==> src/rtl/ram_slot_sched.sv <==
// Per-slot SDRAM scheduler for the REU: power-up init sequence, DMA read/write slots and
// auto-refresh with bounded debt. All state advances on the falling edge of PHI2.
module ram_slot_sched #(
  parameter int unsigned REFI_CYC = 15,
  parameter int unsigned DEBT_MAX = 7,
  parameter int unsigned INIT_REF = 8
) (
  input  logic PHI2,
  input  logic Reset,
  input  logic RAMRD,
  input  logic RAMWR,
  output logic SlotRD,
  output logic SlotWR,
  output logic SlotREF,
  output logic SlotPC,
  output logic SlotMRS,
  output logic Ready,
  output logic Stall,
  output logic Overrun
);

  localparam int unsigned TimerW = $clog2(REFI_CYC);
  localparam int unsigned DebtW  = $clog2(DEBT_MAX + 1);
  localparam int unsigned InitW  = (INIT_REF > 1) ? $clog2(INIT_REF) : 1;

  typedef enum logic [1:0] {StInitPc, StInitRef, StInitMrs, StRun} state_e;

  state_e             state_q, state_d;
  logic [InitW-1:0]   init_cnt_q, init_cnt_d;
  logic [TimerW-1:0]  timer_q, timer_d;
  logic [DebtW-1:0]   debt_q, debt_d;
  logic               rd_d, wr_d, ref_d, pc_d, mrs_d, ready_d, stall_d, overrun_d;
  logic               wrap, issue_ref, req;

  assign req = RAMRD | RAMWR;

  always_comb begin
    state_d    = state_q;
    init_cnt_d = init_cnt_q;
    timer_d    = '0;
    debt_d     = debt_q;
    rd_d       = 1'b0;
    wr_d       = 1'b0;
    ref_d      = 1'b0;
    pc_d       = 1'b0;
    mrs_d      = 1'b0;
    ready_d    = 1'b0;
    stall_d    = 1'b0;
    overrun_d  = Overrun;
    wrap       = 1'b0;
    issue_ref  = 1'b0;

    unique case (state_q)
      StInitPc: begin
        pc_d       = 1'b1;
        init_cnt_d = '0;
        state_d    = StInitRef;
      end
      StInitRef: begin
        ref_d = 1'b1;
        if (init_cnt_q == InitW'(INIT_REF - 1)) begin
          state_d = StInitMrs;
        end else begin
          init_cnt_d = init_cnt_q + InitW'(1);
        end
      end
      StInitMrs: begin
        mrs_d   = 1'b1;
        state_d = StRun;
      end
      StRun: begin
        ready_d = 1'b1;
        wrap    = (timer_q == TimerW'(REFI_CYC - 1));
        timer_d = wrap ? '0 : timer_q + TimerW'(1);

        // Forced refresh outranks any request; a request in that slot is lost.
        if (debt_q == DebtW'(DEBT_MAX)) begin
          issue_ref = 1'b1;
          if (req) overrun_d = 1'b1;
        end else if (RAMRD) begin
          rd_d = 1'b1;
          if (RAMWR) overrun_d = 1'b1;
        end else if (RAMWR) begin
          wr_d = 1'b1;
        end else if (debt_q != '0) begin
          issue_ref = 1'b1;
        end
        ref_d = issue_ref;

        if (issue_ref && !wrap) begin
          debt_d = debt_q - DebtW'(1);
        end else if (wrap && !issue_ref && (debt_q != DebtW'(DEBT_MAX))) begin
          debt_d = debt_q + DebtW'(1);
        end
        stall_d = (debt_d >= DebtW'(DEBT_MAX - 1));
      end
      default: state_d = StInitPc;
    endcase

    if ((state_q != StRun) && req) overrun_d = 1'b1;
  end

  always_ff @(negedge PHI2) begin
    if (Reset) begin
      state_q    <= StInitPc;
      init_cnt_q <= '0;
      timer_q    <= '0;
      debt_q     <= '0;
      SlotRD     <= 1'b0;
      SlotWR     <= 1'b0;
      SlotREF    <= 1'b0;
      SlotPC     <= 1'b0;
      SlotMRS    <= 1'b0;
      Ready      <= 1'b0;
      Stall      <= 1'b0;
      Overrun    <= 1'b0;
    end else begin
      state_q    <= state_d;
      init_cnt_q <= init_cnt_d;
      timer_q    <= timer_d;
      debt_q     <= debt_d;
      SlotRD     <= rd_d;
      SlotWR     <= wr_d;
      SlotREF    <= ref_d;
      SlotPC     <= pc_d;
      SlotMRS    <= mrs_d;
      Ready      <= ready_d;
      Stall      <= stall_d;
      Overrun    <= overrun_d;
    end
  end

endmodule
==> config.mk <==
export PLATFORM = ihp-sg13g2
export DESIGN_NAME = ram_slot_sched
export DESIGN_NICKNAME = d
export VERILOG_FILES = /design/src/rtl/ram_slot_sched.sv
export SDC_FILE = /design/constraint.sdc
export NUM_CORES = 1
export LEC_CHECK = 0
export BUFFER_PORTS_ARGS = -buffer_cell sg13g2_buf_2
export CAP_MARGIN = 20
export CORE_AREA = 25 25 88 91
export DETAILED_ROUTE_END_ITERATION = 8
export DIE_AREA = 0 0 113 116
export GPL_TIMING_DRIVEN = 0
export PLACE_DENSITY = 0.67
export SLEW_MARGIN = 20
export SYNTH_ARGS = -nofsm -noshare
export SYNTH_HDL_FRONTEND = slang
export SYNTH_SLANG_ARGS = --single-unit
==> constraint.sdc <==
create_clock -name PHI2 -period 1.1 [get_ports PHI2]
set_input_delay 0.165 -clock PHI2 [delete_from_list [all_inputs] [get_ports PHI2]]
set_output_delay 0.165 -clock PHI2 [all_outputs]
set_load 0.005 [all_outputs]
**Word level (Yosys, flattened, before mapping)**

Cells that the tools add are included.

- Input port bits: 4
- Output and inout port bits: 8
- Flip-flop bits (word level): 20
- Logic and storage cells: 74

- $add $sub $neg: 4
- Reduce and logical (&&, ||, !) cells: 20
- Multiplexer cells: 24
- Order comparisons: 1
- Equal/unequal tests: 11
- Bitwise gates (word level): 2

Operator list:

| cell | number |
|---|---|
| 1-bit two-way mux | 16 |
| 3-bit two-way mux | 4 |
| 3-bit nonzero test | 4 |
| 3-bit by 1-bit adder with 3-bit output, second input constant | 2 |
| 3-bit == test, second input constant | 2 |
| 2-bit inequality test, second input constant | 3 |
| 2-bit case mux with 3 select lines | 1 |
| 3-bit case mux with 2 select lines | 1 |
| 3-bit OR reduction | 2 |
| 4-bit by 1-bit adder with 4-bit output, second input constant | 1 |
| 2-bit == test, second input constant | 2 |
| 4-bit == test, second input constant | 1 |
| 1-bit logical AND | 4 |
| 2-bit AND reduction | 2 |
| 4-bit AND reduction | 1 |
| 2-bit nonzero test | 2 |
| 4-bit OR reduction | 1 |
| 3-bit >= comparator, second input constant | 1 |
| 3-bit by 2-bit inequality test with 1-bit output, second input constant | 1 |
| 3-bit inequality test, second input constant | 1 |
| 3-bit by 1-bit subtractor with 3-bit output, second input constant | 1 |
| 2-bit by 1-bit == test with 1-bit output, second input constant | 1 |
| 1-bit logical NOT | 2 |
| 2-bit logical NOT | 1 |
| other kinds (5) | 5 |

**Logic depth before layout (Yosys ltp)**

Gate-level depths: netlist (run 1).

- Depth in word-level cells: 13
- Gate-level depth with buffers: 6
- Mapped depth without buffers: 5

==> results of run 1 <==
==> flip-flops by register name, indices dropped and copies added (netlist names) <==
name / flops
debt_q: 3
Ready: 1
Stall: 1
SlotREF: 1
init_cnt_q: 3
SlotWR: 1
Overrun: 1
timer_q: 4
SlotMRS: 1
SlotPC: 1
SlotRD: 1
state_q: 2
==> critical path: stages <==
cell,delay (ps)
buf_16,60
nor2_2,120
o21ai_1,140
buf_1,100
nand3b_1,120
a21oi_2,90
nor3_2,40
==> Yosys cell counts, types with 2 or more instances <==
library cell	number	share of area, %
dfrbpq_1	20	55
nor2_1	12	4.9
a21oi_1	9	4.6
o21ai_1	9	4.6
nand2_1	8	3.2
nor3_1	8	4.0
inv_1	7	2.1
and2_1	4	2.0
nor2b_1	3	1.5
a21oi_2	2	1.6
buf_1	2	0.81
buf_8	2	2.6
nand3_1	2	1.0
==> metal layers <==
layer / GRT usage, % / vias up / part of all wire (%)
Metal1: - / 477 / -
Metal5: 0 / - / 0
Metal3: 4.54 / 20 / 38
Metal4: 0 / 0 / 2.7
Metal2: 10.7 / 375 / 59
==> how the worst max path moves through the flow <==
stage | from | end | slack, ps | depth (start not counted)
floorplan | RAMWR | debt_q[0] | -250 | 5
global placement | RAMWR | debt_q[0] | -400 | 6
detailed placement | RAMWR | debt_q[0] | -420 | 6
CTS | RAMRD | debt_q[1] | -110 | 6
global route | RAMWR | debt_q[2] | -170 | 7
finish | RAMWR | debt_q[2] | -150 | 7
==> power by group through the flow <==
| stage | combinational (mW) | clock, mW | sequential (mW) |
|---|---|---|---|
| 2_1_floorplan | 0.0243 | 0.0813 | 1.01 |
| 3_3_place_gp | 0.0384 | 0.0813 | 1.01 |
| 3_5_place_dp | 0.0433 | 0.0813 | 1.01 |
| 4_1_cts | 0.0563 | 0.400 | 0.999 |
| 5_1_grt | 0.0719 | 0.485 | 0.998 |
| 6_report | 0.0631 | 0.395 | 0.999 |
==> logic make-up after synthesis <==
kind of cell,synth area share (%)
AOI/OAI and AO/OA,12.9
DFF,54.7
and+or+nand+nor,24.9
buffers and inverters,5.57
xor gates and xnor gates,1.62
other,0.405
==> repair_timing <==
action / 4_1_cts / 5_1_grt
setup buffers: 6 / 1
gates resized for setup: 6 / 6
endpoints found under the setup margin: 13 / 17
pin swaps: 6 / 3
hold buffers: 0 / 0
hold endpoints to repair: 0 / 0
==> cell usage in the layout, fill, tap and decap left out, types with 2 or more instances in the layout <==
cell type / instances
nand2_2: 2
nand2_1: 7
nor2_1: 12
nor3_2: 2
dfrbpq_1: 20
tiehi: 20
buf_2: 15
a21oi_2: 4
a21oi_1: 7
buf_16: 2
and2_1: 3
buf_8: 2
o21ai_1: 9
nor3_1: 7
buf_1: 10
nor2b_1: 2
inv_1: 26
nand3_1: 2
==> cell type report <==
| class | instances | area, sq um |
|---|---|---|
| clock buffer | 5 | 45.4 |
| buffer | 3 | 54.4 |
| clock inverter | 20 | 109 |
| fill | 229 | 1650 |
| inverter | 6 | 32.7 |
| multi-input combinational | 73 | 733 |
| tie | 20 | 145 |
| sequential | 20 | 980 |
| timing repair buffer | 22 | 261 |
==> results.md, run 1 <==
- Gate power share: 4.3%
- Worst setup margin: -151 ps
- Core area: 4010 sq um
- Number of port buffers: 11
- Fin. Hold Viols: 0
- Power Density: 617 nW/um^2
- Worst-path clk slew: 30 ps
- Clock buffer depth: 2
- Max-slew violation count: 0
- Residual DRC count: 0
- H-tree Lvls: 2
- Post-Layout Cell Count: 169
- DR WL/cell: 18.4 um
- FF-to-FF Start: state_q[1]
- Tapcell count: 0
- Net Sw Power: 283 uW
- Hold Crit Start: timer_q[0]
- Vias: 872
- Clk sink count: 20
- Wire length on Metal2: 1.85 mm
- Pint: 1.17 mW
- GR Util All Layers: 3.65%
- Final setup viols: 13
- DIE AREA: 13,100 sq um
- Row cnt: 17
- Via density: 5.16
- Largest net degree at the start of global routing: 9
- Leak pwr: 112 nW
- Top FF cell, synth: dfrbpq_1
- Power Total: 1.46 mW
- Die X-Extent: 113 um
- N_diodes: 0
- R2R depth: 7
- Startpoint types: input pin
- First-pass GRT wire length: 5.08 mm
- CTS tree: built
- Clock skew: 7.04 ps
- Worst reg-to-reg setup slack: -50 ps
- Path category of the worst min-delay check: reg -> reg
- Clock power frac: 27.1%
- WL final: 3.11 mm
- Post-layout util: 58.9%
- Die height: 116 um
- Design Area, Final: 2360 sq um
- Critical Path Sink Type: register
- Yosys warns: 1
- Max-fanout violation count: 0
- Io pins: 12
- VDD IR max: 6580 uV
- Min Hold Slack: 316 ps
- Setup_tns: -1160 ps
- Total global routing overflow: 0
- Worst Hold Path EP: timer_q[0]
- Synth-to-Final Area Change: 31.7%
- Detailed Routing Iterations Pass 1: 4
- Post-Syn Area: 1790 sq um
- Mapped Avg Cell Area: 17.1 sq um
- RSZ-0062 raised after global routing: yes
- CTS Buf Count: 5
- Net Sw Frac: 19.5%
- Hpwl dp: 2.16 mm
- Worst Path Arrival: 810 ps
- Failing checks: setup timing
- Crit Path Max Fanout: 5
- Reg2reg end: debt_q[0]
- Slew Limit Headroom: 92.2%
- Max cap viols: 0
- Status: finished, violations left
- Clk root buf: buf_2
- Crit path kind: in -> reg
- Placed cell area: 2060 sq um
- Vias in the first global route: 846
- Critical Path RT: 660 ps
- Metal4 Routed Length: 84 um
- Worst skew pair latency: 230 ps
- Reg power frac: 68.6%
- 1st-iter DRT viols: 70
- Worst Hold Depth: 1
- Initial Util: 44.7%
- Final nets: 175
- Post-route ant nets: 0
- Slew @ Worst Pin: 194 ps
- Yosys reg bits: 20
- Pre-CTS WS: -421 ps
- Dpl cells: 139
- Count of cell types in the netlist: 30
- Share of layout cells above drive strength 1: 19.5%
- Gate Count Post-Synth: 105
- Gpl congestion: 0.493
- Metal3 routed WL: 1.18 mm
- Seq/Total Area, Yosys: 54.7%
- Initial antenna violation count: 0
Power figures use the tool's default switching activity.
==> inputs of run 2 (changes only) <==
- GPL_TIMING_DRIVEN: 0 -> unset
==> run 2 against run 1 <==
Against the previous run:
- the run still ends with setup timing unresolved
- via count shrank 4.2%
- hold slack gained 18 ps
- wire length shrank 7.1%
- non-clock buffer count grew 4
- largest power group unchanged
- sequential power is essentially flat
- critical endpoint unchanged
- global-route usage shrank 0.38 points
- highest routed layer unchanged
==> results.md, run 2 (synthesis gave the netlist of run 1 again) <==
- Status: finished, violations left (unchanged)
- Failing checks: setup timing (unchanged)
- Worst setup margin: -134 ps (was -151 ps)
- Max-slew violation count: 0 (unchanged)
- Total global routing overflow: 0 (unchanged)
- RSZ-0062 raised after global routing: yes (unchanged)
- Hpwl dp: 2.12 mm (was 2.16 mm)
- Crit Path Max Fanout: 5 (unchanged)
- WL final: 2.89 mm (was 3.11 mm)
- Die height: 116 um (unchanged)
- Most common cell after layout, fill and taps aside: inv_1 (unchanged)
- H-tree Lvls: 2 (unchanged)
- Io pins: 12 (unchanged)
- Clk root buf: buf_2 (unchanged)
- Power Density: 619 nW/um^2 (was 617 nW/um^2)
- GR Util All Layers: 3.27% (was 3.65%)
- Commonest non-fill, non-tap cells in the layout: inv_1 (26), dfrbpq_1 (20), tiehi (20) (unchanged)
- Fin. Hold Viols: 0 (unchanged)
- Leak pwr: 110 nW (was 112 nW)
- VDD IR max: 7850 uV (was 6580 uV)
- Max-fanout violation count: 0 (unchanged)
- Register name with the most flops: timer_q (unchanged)
- Initial Util: 44.7% (unchanged)
- Min Hold Slack: 334 ps (was 316 ps)
- Via density: 4.83 (was 5.16)
- Initial antenna violation count: 0 (unchanged)
- CTS Buf Count: 5 (unchanged)
- Detailed Routing Iterations Pass 1: 5 (was 4)
- FF-to-FF Start: timer_q[1] (was state_q[1])
- Crit path kind: in -> reg (unchanged)
- First-pass GRT wire length: 4.72 mm (was 5.08 mm)
- Tapcell count: 0 (unchanged)
- Final setup viols: 13 (unchanged)
- DIE AREA: 13,100 sq um (unchanged)
- Worst setup path startpoint: RAMWR (unchanged)
- N_diodes: 0 (unchanged)
- Dpl cells: 145 (was 139)
- Post-Layout Cell Count: 173 (was 169)
- Power Total: 1.45 mW (was 1.46 mW)
- Path category of the worst min-delay check: reg -> reg (unchanged)
- Share of layout cells above drive strength 1: 17.3% (was 19.5%)
- Critical Path Sink Type: register (unchanged)
- Clock skew: 14.6 ps (was 7.04 ps)
- Synth-to-Final Area Change: 30.8% (was 31.7%)
- Worst-path clk slew: 30 ps (about the same)
- Slew Limit Headroom: 92.5% (was 92.2%)
- Core area: 4010 sq um (unchanged)
- Hold Crit Start: init_cnt_q[2] (was timer_q[0])
- Vias: 835 (was 872)
- Post-layout util: 58.5% (was 58.9%)
- Hold buffers post-CTS: 0 (unchanged)
- Biggest regs: timer_q: 4 flops, debt_q: 3 flops, init_cnt_q: 3 flops (unchanged)
- Final nets: 179 (was 175)
- Worst skew pair latency: 220 ps (was 230 ps)
- Clk sink count: 20 (unchanged)
- Vias in the first global route: 801 (was 846)
- Worst Path Arrival: 780 ps (was 810 ps)
- Slew @ Worst Pin: 187 ps (was 194 ps)
- Clock buffer depth: 2 (unchanged)
- 1st-iter DRT viols: 71 (was 70)
- Row cnt: 17 (unchanged)
- Largest net degree at the start of global routing: 9 (unchanged)
- Startpoint types: input pin (unchanged)
- Residual DRC count: 0 (unchanged)
- Die X-Extent: 113 um (unchanged)
- Max cap viols: 0 (unchanged)
- Gpl congestion: 0.495 (was 0.493)
- CTS tree: built (unchanged)
- Pre-CTS WS: -378 ps (was -421 ps)
- Number of port buffers: 11 (unchanged)
- Post-route ant nets: 0 (unchanged)
- DR WL/cell: 16.7 um (was 18.4 um)
- Max reg flops: 4 (unchanged)
- Critical Path RT: 640 ps (was 660 ps)
[run 2: cell types whose count changed in the layout (fill, tap and decap cells not counted), sizes merged]
cell | before | now
buf | 30 | 34
[run 2: timing repair]
action	in CTS	in global routing
resized for setup	5	3
pin swaps	9	7
setup endpoints to repair	13	15
setup buffers	3	2
[run 2: power by group]
| part | switching, mW | total (mW) | internal [mW] |
|---|---|---|---|
| sequential | 0.00433 | 0.999 | 0.995 |
| clock | 0.240 | 0.387 | 0.147 |
| combinational | 0.0307 | 0.0649 | 0.0342 |
| total | 0.275 | 1.45 | 1.18 |
[run 2: final cells by class]
cell class	count	area (sq um)
fill	237	1670
sequential	20	980
multi-input combinational	73	724
timing repair buffer	29	308
tie	20	145
clock inverter	20	109
clock buffer	5	45.4
inverter	6	32.7
[run 2: final timing paths]
| kind | depth (start not counted) | endpoint | slack [ps] |
|---|---|---|---|
| max | 7 | debt_q[2] | -130 |
| min | 2 | init_cnt_q[2] | 330 |
| max reg2reg | 6 | debt_q[2] | 120 |
| min reg2reg | 2 | init_cnt_q[2] | 330 |
[run 2: worst max-delay path: stages]
cell,delay [ps]
buf_16,60
nor2_2,110
o21ai_1,100
buf_2,110
nand3b_1,120
a21oi_2,80
nor3_2,40
[run 2: per-layer routing]
layer / share of wire [%] / vias to the layer above / routed length (um) / GRT usage [%]
Metal2: 59 / 332 / 1710 / 9.25
Metal4: 2.3 / 0 / 65 / 0
Metal1: - / 489 / - / -
Metal3: 38 / 14 / 1110 / 4.34
Metal5: 0 / - / 0 / 0
[run 2: stage by stage]
| step | TNS [ps] | instance area, sq um |
|---|---|---|
| floorplan | -1140 | 1940 |
| global placement | -2890 | 2080 |
| detailed placement | -3110 | 2080 |
| CTS | -1110 | 2300 |
| global route | -1470 | 2340 |
| finish | -1010 | 2340 |
==> inputs of run 3 (changes only) <==
- MAX_ROUTING_LAYER: unset -> Metal4
- clock period: 1.1 -> 1.2 ns (I/O delays scaled with it)
==> run 3 against run 2 <==
Against the previous run:
- sequential power fell by 8.3%
- the flow still finishes with violations (setup timing)
- setup slack better by 16 ps
- via count is 1.9% higher
- first-iteration DRC count fell by 38%
- register-to-register slack better by 30 ps
- wire length rose by 0.73%
- die area unchanged
- highest routed layer unchanged
- clock skew down 0.72 ps
- utilization is 0.54 points lower
- non-clock buffer count is 1 lower
- sequential share of layout area rose by 0.39 points
- critical path depth is 1 lower
==> results.md, run 3 (synthesis gave the netlist of run 1 again) <==
- Fin. Hold Viols: 0 (unchanged)
- Crit Path Max Fanout: 5 (unchanged)
- Worst setup margin: -118 ps (was -134 ps)
- CP Capture Point: debt_q[1] (was debt_q[2])
- Slowest CP cell: nor4_2 (was nand3b_1)
- Tapcell count: 0 (unchanged)
- Register name with the most flops: timer_q (unchanged)
- Worst Path Arrival: 800 ps (was 780 ps)
- Share of layout cells above drive strength 1: 15.7% (was 17.3%)
- Synth-to-Final Area Change: 29.6% (was 30.8%)
- Max-slew violation count: 0 (unchanged)
- Worst setup path startpoint: RAMWR (unchanged)
- Commonest non-fill, non-tap cells in the layout: inv_1 (26), dfrbpq_1 (20), tiehi (20) (unchanged)
- FF-to-FF Start: timer_q[0] (was timer_q[1])
- Path category of the worst min-delay check: reg -> reg (unchanged)
- Detailed Routing Iterations Pass 1: 4 (was 5)
- 1st-iter DRT viols: 44 (was 71)
- R2R depth: 6 (unchanged)
- GR Util All Layers: 4.59% (was 3.27%)
- DIE AREA: 13,100 sq um (unchanged)
- Largest net degree at the start of global routing: 9 (unchanged)
- Max reg flops: 4 (unchanged)
- Residual DRC count: 0 (unchanged)
- Vias in the first global route: 821 (was 801)
- Reg2reg end: debt_q[1] (was debt_q[2])
- CTS Buf Count: 5 (unchanged)
- DR WL/cell: 16.9 um (was 16.7 um)
- Count of buffer and inverter cells on the critical path: 2 (unchanged)
- Initial Util: 44.7% (unchanged)
- WP depth: 6 (was 7)
- H-tree Lvls: 2 (unchanged)
- Pre-CTS WS: -364 ps (was -378 ps)
- RSZ-0062 raised after global routing: yes (unchanged)
- Hpwl dp: 2.07 mm (was 2.12 mm)
- Clock buffer depth: 2 (unchanged)
- Sequential standard cell area: 980 sq um (unchanged)
- Vias: 851 (was 835)
- Design Area, Final: 2320 sq um (was 2340 sq um)
- Post-route ant nets: 0 (unchanged)
- Hold buffers post-CTS: 0 (unchanged)
- Clock skew: 13.9 ps (was 14.6 ps)
- Slew Limit Headroom: 92.3% (was 92.5%)
- Startpoint types: input pin (unchanged)
- Gpl congestion: 0.610 (was 0.495)
- Final setup viols: 13 (unchanged)
- Critical Path Sink Type: register (unchanged)
- Critical Path RT: 680 ps (was 640 ps)
- Failing checks: setup timing (unchanged)
- Leak pwr: 113 nW (was 110 nW)
- N_diodes: 0 (unchanged)
- WL final: 2.91 mm (was 2.89 mm)
- CTS tree: built (unchanged)
- Via density: 4.95 (was 4.83)
- Clk sink count: 20 (unchanged)
- Total global routing overflow: 0 (unchanged)
- Die height: 116 um (unchanged)
- Placed cell area: 2070 sq um (was 2080 sq um)
- Number of port buffers: 11 (unchanged)
- First-pass GRT wire length: 4.85 mm (was 4.72 mm)
- Status: finished, violations left (unchanged)
- Initial antenna violation count: 0 (unchanged)
- Crit path kind: in -> reg (unchanged)
- Row cnt: 17 (unchanged)
- Hold Crit Start: timer_q[0] (was init_cnt_q[2])
- Core area: 4010 sq um (unchanged)
- Area of the multi-input gates: 709 sq um (was 724 sq um)
- Worst Hold Depth: 1 (was 2)
- Power Density: 575 nW/um^2 (was 619 nW/um^2)
- Slew @ Worst Pin: 192 ps (was 187 ps)
- Biggest regs: timer_q: 4 flops, debt_q: 3 flops, init_cnt_q: 3 flops (unchanged)
- VDD IR max: 5970 uV (was 7850 uV)
- Worst skew pair latency: 230 ps (was 220 ps)
- Worst-path clk slew: 30 ps (about the same)
- CP peak stage delay: 200 ps (was 120 ps)
- Final nets: 178 (was 179)
- Io pins: 12 (unchanged)
- Max cap viols: 0 (unchanged)
- Max-fanout violation count: 0 (unchanged)
- Most common cell after layout, fill and taps aside: inv_1 (unchanged)
- Die X-Extent: 113 um (unchanged)
- CP delay by family, top: simple AND/OR/NAND/NOR gates (unchanged)
- Clk root buf: buf_2 (unchanged)
- Cells along the critical path: buf_16 > nor2_2 > buf_1 > nor4_2 > o21ai_1 > a221oi_1 (was buf_16 > nor2_2 > o21ai_1 > buf_2 > nand3b_1 > a21oi_2 > nor3_2)
- Layout fillers: 236 (was 237)
- Worst reg-to-reg setup slack: 150 ps (was 120 ps)
## run 3: cell types whose count changed in the layout (fill, tap and decap cells not counted), sizes merged
cell and delta:
buf -1
## run 3: final cells by class
class	count	share of cell area [%]
Clock buffer	5	1.95
Clock inverter	20	4.69
Inverter	6	1.41
Multi-Input combinational cell	73	30.5
Sequential cell	20	42.2
Tie cell	20	6.25
Timing Repair Buffer	28	13.0
## run 3: per-stage QoR
stage               hold WS [ps]  TNS (ps)  power [mW]  utilization (%)  cells
detailed placement           306     -2580        1.04             51.6    144
global route                 340     -1230        1.42             57.9    172
CTS                          318      -936        1.34             57.0    170
finish                       313      -683        1.34             57.9    172
global placement             296     -2300        1.04             51.6    144
floorplan                    278      -768        1.02                -    124
## run 3: where the power goes
group	switching (mW)	internal, mW
clock	0.227	0.135
sequential	0.00385	0.912
combinational	0.0280	0.0310
total	0.258	1.08
## run 3: repair_timing
| action | 4_1_cts | 5_1_grt |
|---|---|---|
| setup buffers | 3 | 2 |
| endpoints found under the setup margin | 13 | 13 |
| pin swaps | 6 | 3 |
| resized for setup | 4 | 1 |
## run 3: how the worst min path moves through the flow
stage	endpoint	slack, ps
6_report	timer_q[0]	310
5_1_grt	init_cnt_q[1]	340
4_1_cts	timer_q[0]	320
3_5_place_dp	Overrun	310
3_3_place_gp	Overrun	300
2_1_floorplan	timer_q[0]	280
## run 3: per-layer routing
metal   GRT usage [%]  routed length, um  up-vias  share of wire, %
Metal5              -                  0        -                 0
Metal4              0                 56        0               1.9
Metal3           4.45               1130       15                39
Metal2           9.35               1730      353                59
Metal1              -                  -      483                 -
